--- src/rtl/ball_motion_controller.sv ---
// Per-frame ball update: move, player proximity test, collider handshake and wall fold.
// Publishes the resulting position to rendering.
module ball_motion_controller #(
  parameter int START_X         = 320,
  parameter int START_Y         = 240,
  parameter int START_DIR_X     = 2,
  parameter int START_DIR_Y     = 1,
  parameter int HIT_RADIUS      = 16,
  parameter int SETTLE_CYCLES   = 2,
  parameter int COOLDOWN_FRAMES = 4,
  parameter int X_MAX           = 639,
  parameter int Y_MAX           = 479
) (
  input  logic               clk,
  input  logic               rst_n,
  input  logic               frame_tick,
  input  logic [9:0]         player_x,
  input  logic [9:0]         player_y,
  output logic [18:0]        old_ball_x,
  output logic [18:0]        old_ball_y,
  output logic [18:0]        old_ball_dir_x,
  output logic [18:0]        old_ball_dir_y,
  input  logic signed [18:0] new_ball_x,
  input  logic signed [18:0] new_ball_y,
  input  logic signed [18:0] new_ball_dir_x,
  input  logic signed [18:0] new_ball_dir_y,
  output logic [9:0]         ball_x,
  output logic [9:0]         ball_y,
  output logic               busy,
  output logic               update_done,
  output logic [7:0]         hit_count,
  output logic               frame_overrun
);

  typedef enum logic [2:0] {IDLE, MOVE, CHECK, SOLVE, CAPTURE, WALL, DONE} state_t;

  localparam logic signed [18:0] XMAX_S   = 19'(X_MAX);
  localparam logic signed [18:0] YMAX_S   = 19'(Y_MAX);
  localparam logic signed [18:0] RADIUS_S = 19'(HIT_RADIUS);

  state_t             state_q, state_d;
  logic signed [18:0] pos_x_q, pos_x_d, pos_y_q, pos_y_d;
  logic signed [18:0] dir_x_q, dir_x_d, dir_y_q, dir_y_d;
  logic [7:0]         hit_count_q, hit_count_d;
  logic [7:0]         cooldown_q, cooldown_d;
  logic [7:0]         settle_q, settle_d;
  logic               overrun_q, overrun_d;

  logic signed [18:0] dx, dy, fold_x, fold_y;
  logic               flip_x, flip_y, in_radius;

  // Returns {direction flip, folded-and-clamped position} for one axis.
  function automatic logic [19:0] wallFold(input logic signed [18:0] p,
                                           input logic signed [18:0] maxv);
    logic signed [18:0] r;
    logic               flip;
    r    = p;
    flip = 1'b0;
    if (p < 0) begin
      r    = -p;
      flip = 1'b1;
    end else if (p > maxv) begin
      r    = (maxv <<< 1) - p;
      flip = 1'b1;
    end
    if (r < 0) r = '0;
    else if (r > maxv) r = maxv;
    return {flip, r};
  endfunction

  assign dx = pos_x_q - $signed({9'b0, player_x});
  assign dy = pos_y_q - $signed({9'b0, player_y});
  assign in_radius = (dx >= -RADIUS_S) && (dx <= RADIUS_S) &&
                     (dy >= -RADIUS_S) && (dy <= RADIUS_S);
  assign {flip_x, fold_x} = wallFold(pos_x_q, XMAX_S);
  assign {flip_y, fold_y} = wallFold(pos_y_q, YMAX_S);

  always_ff @(posedge clk or negedge rst_n) begin
    if (!rst_n) begin
      state_q     <= IDLE;
      pos_x_q     <= 19'(START_X);
      pos_y_q     <= 19'(START_Y);
      dir_x_q     <= 19'(START_DIR_X);
      dir_y_q     <= 19'(START_DIR_Y);
      hit_count_q <= '0;
      cooldown_q  <= '0;
      settle_q    <= '0;
      overrun_q   <= 1'b0;
    end else begin
      state_q     <= state_d;
      pos_x_q     <= pos_x_d;
      pos_y_q     <= pos_y_d;
      dir_x_q     <= dir_x_d;
      dir_y_q     <= dir_y_d;
      hit_count_q <= hit_count_d;
      cooldown_q  <= cooldown_d;
      settle_q    <= settle_d;
      overrun_q   <= overrun_d;
    end
  end

  always_comb begin
    state_d     = state_q;
    pos_x_d     = pos_x_q;
    pos_y_d     = pos_y_q;
    dir_x_d     = dir_x_q;
    dir_y_d     = dir_y_q;
    hit_count_d = hit_count_q;
    cooldown_d  = cooldown_q;
    settle_d    = settle_q;
    overrun_d   = overrun_q | (frame_tick && (state_q != IDLE));
    case (state_q)
      IDLE: if (frame_tick) state_d = MOVE;
      MOVE: begin
        pos_x_d = pos_x_q + dir_x_q;
        pos_y_d = pos_y_q + dir_y_q;
        state_d = CHECK;
      end
      CHECK: begin
        state_d = WALL;
        if (cooldown_q != 8'd0) begin
          cooldown_d = cooldown_q - 8'd1;
        end else if (in_radius) begin
          // A head-on vertical hit has no usable slope, so it is resolved locally.
          if (dx != 19'sd0) begin
            state_d  = SOLVE;
            settle_d = '0;
          end else begin
            dir_y_d     = -dir_y_q;
            hit_count_d = hit_count_q + 8'd1;
            cooldown_d  = 8'(COOLDOWN_FRAMES);
          end
        end
      end
      SOLVE: begin
        settle_d = settle_q + 8'd1;
        if (settle_q == 8'(SETTLE_CYCLES - 1)) state_d = CAPTURE;
      end
      CAPTURE: begin
        pos_x_d     = new_ball_x;
        pos_y_d     = new_ball_y;
        dir_x_d     = new_ball_dir_x;
        dir_y_d     = new_ball_dir_y;
        hit_count_d = hit_count_q + 8'd1;
        cooldown_d  = 8'(COOLDOWN_FRAMES);
        state_d     = WALL;
      end
      WALL: begin
        pos_x_d = fold_x;
        pos_y_d = fold_y;
        if (flip_x) dir_x_d = -dir_x_q;
        if (flip_y) dir_y_d = -dir_y_q;
        state_d = DONE;
      end
      DONE:    state_d = IDLE;
      default: state_d = IDLE;
    endcase
  end

  assign old_ball_x     = pos_x_q;
  assign old_ball_y     = pos_y_q;
  assign old_ball_dir_x = dir_x_q;
  assign old_ball_dir_y = dir_y_q;
  assign ball_x         = pos_x_q[9:0];
  assign ball_y         = pos_y_q[9:0];
  assign busy           = (state_q != IDLE);
  assign update_done    = (state_q == DONE);
  assign hit_count      = hit_count_q;
  assign frame_overrun  = overrun_q;

endmodule

--- config.mk ---
export PLATFORM = ihp-sg13g2
export DESIGN_NAME = ball_motion_controller
export DESIGN_NICKNAME = d
export VERILOG_FILES = /design/src/rtl/ball_motion_controller.sv
export SDC_FILE = /design/constraint.sdc
export NUM_CORES = 1
export LEC_CHECK = 0
export BUFFER_PORTS_ARGS = -buffer_cell sg13g2_buf_1
export CORE_ASPECT_RATIO = 0.9
export CORE_MARGIN = 20
export CORE_UTILIZATION = 59
export DETAILED_ROUTE_END_ITERATION = 10
export PLACE_DENSITY_LB_ADDON = 0.3
export SETUP_SLACK_MARGIN = 0.5
export SLEW_MARGIN = 20
export SYNTH_ARGS = -nofsm -noshare
export SYNTH_HDL_FRONTEND = slang
export SYNTH_SLANG_ARGS = --single-unit
export TNS_END_PERCENT = 20
--- constraint.sdc ---
create_clock -name clk -period 3.25 [get_ports clk]
set_clock_uncertainty 0.15 [all_clocks]
set_input_delay 0.65 -clock clk [delete_from_list [all_inputs] [get_ports clk]]
set_output_delay 0.65 -clock clk [all_outputs]
set_load 0.05 [all_outputs]
==> impl_metrics.env, run 1 <==
export IMPL_worstHoldPathType="register to register"
export IMPL_n_tap_cell=0
export IMPL_multi_input_area_sq_mm=0.0110
export IMPL_synthCells=1447
export IMPL_synth_cell_types=37
export IMPL_syn_nets=1546
export IMPL_dr_pass1_iters=5
export IMPL_worstSetupStartpointType="input port"
export IMPL_root_buffer="buf_8"
export IMPL_diodes=0
export IMPL_grt_pass1_wl_um=71000
export IMPL_h_tree_depth=4
export IMPL_postPlaceCellArea_sq_mm=0.0189
export IMPL_hpwl_um=36900
export IMPL_clk_latency_ns=0.31
export IMPL_cpPeakStageDelay_ns=0.28
export IMPL_antenna_found_initial=0
export IMPL_syn_to_final_growth_pct=15.6
export IMPL_grt_overflow=0
export IMPL_routabilityCongestion=0.547
export IMPL_min_period_ns=2.80
export IMPL_cpMostUsedCell="a21oi_2"
export IMPL_ys_warn_count=1
export IMPL_clk_pin_slew_ns=0.03
export IMPL_pin_count=206
export IMPL_slew_headroom=0.803
export IMPL_grt_max_degree=17
export IMPL_rsz0062_at_grt="true"
export IMPL_stdcell_area_sq_mm=0.0205
export IMPL_crit_chain="buf_16 > a21oi_2 > or3_1 > a21o_1 > a21oi_2 > o21ai_1 > a22oi_1 > buf_2 > a21o_1 > a221oi_1 > o21ai_1 > or4_2 > a21oi_2 > buf_1 > nand3_1 > xnor2_1"
export IMPL_cp_slowest_cell="or4_2"
export IMPL_io_buffers=205
export IMPL_ir_drop_mv=9.03
export IMPL_dr_wl_metal3_um=21600
export IMPL_violations="max-fanout violations"
export IMPL_cts_tree="built"
export IMPL_crit_path_end_kind="register"
export IMPL_synth_seq_cells=104
export IMPL_crit_type="input port to register"
export IMPL_dieArea_sq_mm=0.0456
export IMPL_r2r_start="old_ball_dir_x[0]"
export IMPL_totalWireLength_um=47400
export IMPL_setup_viol=0
export IMPL_drt_metal2_wl_um=22800
export IMPL_syn_area_sq_mm=0.0178
export IMPL_clkSinkCount=104
export IMPL_ant_nets=0
export IMPL_yosysSeqAreaShare=0.287
export IMPL_reg2reg_depth=29
export IMPL_route_detailed_wl_per_inst_um=27.4
export IMPL_tightest_slew_ns=0.494
export IMPL_cp_max_fo=7
export IMPL_cellPowerDensity_mw_per_mm2=525
export IMPL_reg2reg_slack_ns=0.50
export IMPL_synth_avg_cell_area_sq_um=12.3
export IMPL_p_leak_uw=0.629
export IMPL_regArea_sq_mm=0.00510
export IMPL_hold_end="hit_count[7]"
export IMPL_post_route_period_util=0.861
export IMPL_die_w_um=223
export IMPL_drtIter0Drc=860
export IMPL_drive_above_1_share=0.0527
export IMPL_initial_core_util=0.613
export IMPL_critPathArrivalTime_ns=2.83
export IMPL_track_usage=0.131
export IMPL_min_from="hit_count[7]"
export IMPL_hold_viol_final=0
export IMPL_remaining_drc_errors=0
export IMPL_viasPerCell=6.61
export IMPL_final_setup_tns_ns=0
export IMPL_grt_pass1_vias=10800
export IMPL_fmax_mhz=358
export IMPL_drv_fanout=1
export IMPL_die_h_um=205
export IMPL_maxSlewViolCount=0
export IMPL_routed_via_count=11400
export IMPL_rows=42
export IMPL_finalNetCount=1820
export IMPL_ys_flop_type="dfrbpq_1"
export IMPL_r2r_end="old_ball_dir_x[6]"
export IMPL_worstHoldPathCells=1
export IMPL_fill_cells=1503
export IMPL_run_status="finished, violations left"
export IMPL_core_sq_mm=0.0290
export IMPL_clockBufferDepth=2
export IMPL_dr_wl_metal4_um=2910
export IMPL_drv_cap=0
export IMPL_cts_made_buffers=17
export IMPL_crit_required_ns=3.29
Yosys cell counts (16+ instances only):
| cell type | count | area, sq um |
|---|---|---|
| nand2_1 | 116 | 842 |
| xor2_1 | 16 | 232 |
| nor2_1 | 116 | 842 |
| inv_1 | 90 | 490 |
| and2_1 | 25 | 227 |
| nor2b_1 | 19 | 172 |
| nand3_1 | 76 | 689 |
| nor3_1 | 44 | 399 |
| a221oi_1 | 18 | 261 |
| a21o_1 | 34 | 432 |
| a22oi_1 | 71 | 770 |
| o21ai_1 | 205 | 1860 |
| buf_1 | 123 | 893 |
| nor4_1 | 19 | 207 |
| nand2b_1 | 41 | 372 |
| xnor2_1 | 65 | 943 |
| dfrbpq_1 | 104 | 5090 |
| nand4_1 | 25 | 272 |
| a21oi_1 | 126 | 1140 |
cell type report:
type                    instances  area share
multi-input cells            1101       0.535
flip-flops and latches        104       0.248
repair buffers                406       0.153
clock buffers                  17      0.0365
inverters                      91      0.0247
clock inverters                 8     0.00212
metrics by stage:
step,setup WS (ns),hold slack [ns],util,power (uW),cells
6_report,0.453,0.134,0.709,10800,1727
5_1_grt,0.319,0.145,0.709,11500,1727
4_1_cts,0.495,0.131,0.686,10500,1682
3_3_place_gp,0.153,0.123,0.652,9020,1636
3_5_place_dp,0.0336,0.128,0.652,9190,1636
2_1_floorplan,0.494,0.117,-,7890,1447
sequential cells by signal, summed over array words and instances (netlist names), 3 cells and up:
signal and cells:
old_ball_dir_x 19, old_ball_dir_y 19, settle_q 8, old_ball_x 19, old_ball_y 19, state_q 3, cooldown_q 8, hit_count 8
worst max-delay path: cells and delay by family:
kind                   cells  cell delay, ns
AND/OR/NAND/NOR            3            0.51
buffers and inverters      3            0.28
XOR/XNOR                   1            0.11
AO/OA/AOI/OAI              9            1.29
power breakdown:
| part | switching (uW) | internal, uW |
|---|---|---|
| Sequential | 533 | 2590 |
| Combinational | 4310 | 2200 |
| Clock | 403 | 745 |
per-layer routing:
layer | share of wire | global-route usage | vias up
Metal1 | - | - | 5638
Metal2 | 0.48 | 0.314 | 5277
Metal3 | 0.46 | 0.217 | 489
Metal4 | 0.061 | 0.00315 | 10
Metal5 | 0.0020 | 0 | -
cells by family after synthesis:
logic type,synth area share
AOI/OAI and AO/OA,0.255
xor gates and xnor gates,0.0662
buffers and inverters,0.106
DFF,0.287
muxes,0.0102
and+or+nand+nor,0.276
worst max path at each step:
stage | start | endpoint | slack [ns] | cells past startpoint
floorplan | player_y[0] | hit_count[4] | 0.49 | 16
global placement | player_y[0] | old_ball_dir_y[4] | 0.15 | 15
detailed placement | player_y[0] | old_ball_dir_y[3] | 0.03 | 16
CTS | player_y[4] | hit_count[4] | 0.49 | 14
global route | old_ball_dir_x[0] | old_ball_dir_x[6] | 0.32 | 29
finish | player_y[0] | hit_count[6] | 0.45 | 16
cell usage in the layout, fill, tap and decap left out, types with 5 or more instances in the layout:
master      n
or4_1      10
xnor2_1    65
inv_1      98
nand2b_1   37
buf_1     382
dfrbpq_1  102
nor3_2      7
buf_8       6
o21ai_1   205
nor3_1     39
nand3b_1   12
nor2b_1    18
buf_2      16
nor4_1     11
and3_1     11
buf_16     18
a21o_1     34
mux2_1     10
nor4_2      8
a21oi_1   121
and2_1     25
nand2_1   111
a221oi_1   18
nor2_1    112
nor2_2      5
or2_1      15
or3_1      12
nand4_1    25
a21oi_2     9
a22oi_1    71
nand2_2     5
nand3_1    76
xor2_1     16
repair_timing:
action,CTS,global route
gates resized for setup,11,46
pin swaps,20,35
hold endpoints to repair,0,0
hold buffers,0,0
setup buffers,21,45
setup endpoints to repair,36,61
(Power assumes the default switching activity.)
==> run 2, diff against run 1 <==
- CAP_MARGIN: not set -> 20
- CELL_PAD_IN_SITES_DETAIL_PLACEMENT: not set -> 1
- CELL_PAD_IN_SITES_GLOBAL_PLACEMENT: not set -> 2
- CORE_UTILIZATION: 59 -> 35
==> run 2 against run 1 <==
Net effect: the flow still finishes with violations (max-fanout violations); clock-buffer cell count unchanged; hold slack lost 0.0046 ns; global-route usage shrank 3.1 points; register-to-register slack got worse by 0.04 ns; critical endpoint is now old_ball_dir_y[12]; highest routed layer unchanged.
==> impl_metrics.env, run 2 (synthesis results as in run 1) <==
export IMPL_run_status="finished, violations left"
export IMPL_violations="max-fanout violations"
export IMPL_endpoint="old_ball_dir_y[12]"
export IMPL_routabilityCongestion=0.535
export IMPL_hold_buffers=0
export IMPL_r2r_end="old_ball_dir_y[12]"
export IMPL_cp_top_family="simple AND/OR/NAND/NOR gates"
export IMPL_critPathArrivalTime_ns=2.91
export IMPL_ant_nets=0
export IMPL_cp_num_cells=19
export IMPL_reg2reg_slack_ns=0.46
export IMPL_cts_tree="built"
export IMPL_crit_path_end_kind="register"
export IMPL_cpMostUsedCell="buf_1"
export IMPL_p_comb_frac=0.603
export IMPL_fmax_mhz=347
export IMPL_worstHoldPathType="register to register"
export IMPL_r2r_start="old_ball_x[2]"
export IMPL_drtIter0Drc=448
export IMPL_instances_no_fill=1714
export IMPL_pwr_share_clk=0.107
export IMPL_setup_viol=0
export IMPL_ir_drop_mv=7.19
export IMPL_h_tree_depth=4
export IMPL_power_frac_seq=0.290
export IMPL_io_buffers=205
export IMPL_fill_cells=3768
export IMPL_drive_above_1_share=0.0578
export IMPL_tightest_slew_ns=0.474
export IMPL_worstSetupStartpointType="input port"
export IMPL_cp_max_fo=3
export IMPL_setup_ws_ns=0.372
export IMPL_pin_count=206
export IMPL_route_detailed_wl_per_inst_um=32.1
export IMPL_syn_to_final_growth_pct=15.4
export IMPL_grt_pass1_vias=11500
export IMPL_track_usage=0.100
export IMPL_grt_pass1_wl_um=82700
export IMPL_cpPeakStageDelay_ns=0.31
export IMPL_n_tap_cell=0
export IMPL_die_h_um=254
export IMPL_antenna_found_initial=0
export IMPL_crit_path_start="player_x[0]"
export IMPL_die_w_um=277
export IMPL_reg2reg_depth=19
export IMPL_dp_slack_ns=-0.0278
export IMPL_drv_fanout=1
export IMPL_post_route_period_util=0.886
export IMPL_crit_chain="buf_1 > nand2b_1 > a21oi_2 > nor3_2 > nor2_2 > o21ai_1 > xnor2_1 > a22oi_1 > nor3_2 > nor2b_2 > a221oi_1 > or4_2 > buf_1 > nand2_2 > buf_4 > buf_1 > buf_1 > a21oi_1 > a21oi_1"
export IMPL_final_setup_tns_ns=0
export IMPL_p_switching_uw=5390
export IMPL_clk_pin_slew_ns=0.03
export IMPL_diodes=0
export IMPL_critPathBufInv=5
export IMPL_crit_required_ns=3.28
export IMPL_grt_max_degree=17
export IMPL_swShare=0.492
export IMPL_grt_overflow=0
export IMPL_dp_cells=1638
export IMPL_hpwl_um=44800
export IMPL_min_period_ns=2.88
export IMPL_p_leak_uw=1.72
export IMPL_final_common_cell="buf_1"
export IMPL_clkSinkCount=104
export IMPL_cellPowerDensity_mw_per_mm2=534
export IMPL_routed_via_count=11000
export IMPL_clockBufferDepth=2
export IMPL_dieArea_sq_mm=0.0704
export IMPL_viasPerCell=6.43
export IMPL_maxSlewViolCount=0
export IMPL_remaining_drc_errors=0
export IMPL_rows=55
export IMPL_drv_cap=0
export IMPL_totalWireLength_um=55000
export IMPL_core_sq_mm=0.0493
export IMPL_initial_core_util=0.360
export IMPL_dr_pass1_iters=4
export IMPL_p_int_uw=5560
export IMPL_crit_type="input port to register"
export IMPL_report_power_total_uw=10900
export IMPL_clk_latency_ns=0.30
export IMPL_rsz0062_at_grt="true"
export IMPL_slew_headroom=0.811
export IMPL_hold_viol_final=0
export IMPL_root_buffer="buf_8"
export IMPL_cts_made_buffers=17
export IMPL_finalNetCount=1807
export IMPL_most_common_layout_cells="buf_1 (366), o21ai_1 (205), a21oi_1 (120)"
export IMPL_cp_slowest_cell="or4_2"
## run 2: routing by layer
metal   share of wire  wire length, um  track usage  vias up
Metal5        0.00051               28            0        -
Metal4          0.012              658     0.000365        2
Metal3           0.47            25900        0.171      147
Metal2           0.52            28400        0.236     5256
Metal1              -                -            -     5620
## run 2: how the worst min path moves through the flow
stage             startpoint            end  slack, ns  depth (start not counted)
2_1_floorplan  cooldown_q[5]  cooldown_q[5]       0.12                          2
3_3_place_gp    hit_count[7]   hit_count[7]       0.12                          1
3_5_place_dp   frame_overrun  frame_overrun       0.13                          1
4_1_cts         hit_count[7]   hit_count[7]       0.14                          1
5_1_grt         hit_count[4]   hit_count[4]       0.15                          1
6_report        hit_count[7]   hit_count[7]       0.13                          1
## run 2: cell type report
class | count | area (sq um) | share of cell area
Clock buffer | 17 | 749 | 0.0366
Clock inverter | 8 | 43.5 | 0.00212
Inverter | 91 | 510 | 0.0249
Multi-Input combinational cell | 1101 | 11000 | 0.535
Sequential cell | 104 | 5110 | 0.249
Timing Repair Buffer | 393 | 3120 | 0.152
## run 2: metrics by stage
| stage | area [sq um] | hold slack (ns) | utilization |
|---|---|---|---|
| 4_1_cts | 19900 | 0.136 | 0.403 |
| 5_1_grt | 20500 | 0.152 | 0.416 |
| 3_3_place_gp | 18900 | 0.121 | 0.383 |
| 3_5_place_dp | 18900 | 0.131 | 0.383 |
| 6_report | 20500 | 0.129 | 0.416 |
| 2_1_floorplan | 17800 | 0.117 | - |
## run 2: power groups by stage
| stage | logic [uW] | registers [uW] | clock network, uW |
|---|---|---|---|
| finish | 6600 | 3170 | 1170 |
| CTS | 6370 | 3170 | 1190 |
| global route | 7260 | 3270 | 1230 |
| detailed placement | 6280 | 3180 | 0 |
| global placement | 6130 | 3160 | 0 |
| floorplan | 4370 | 3520 | 0 |
## run 2: what timing repair did
item	CTS	global route
pin swaps	17	49
setup buffers	17	34
endpoints found under the setup margin	37	67
gates resized for setup	10	53
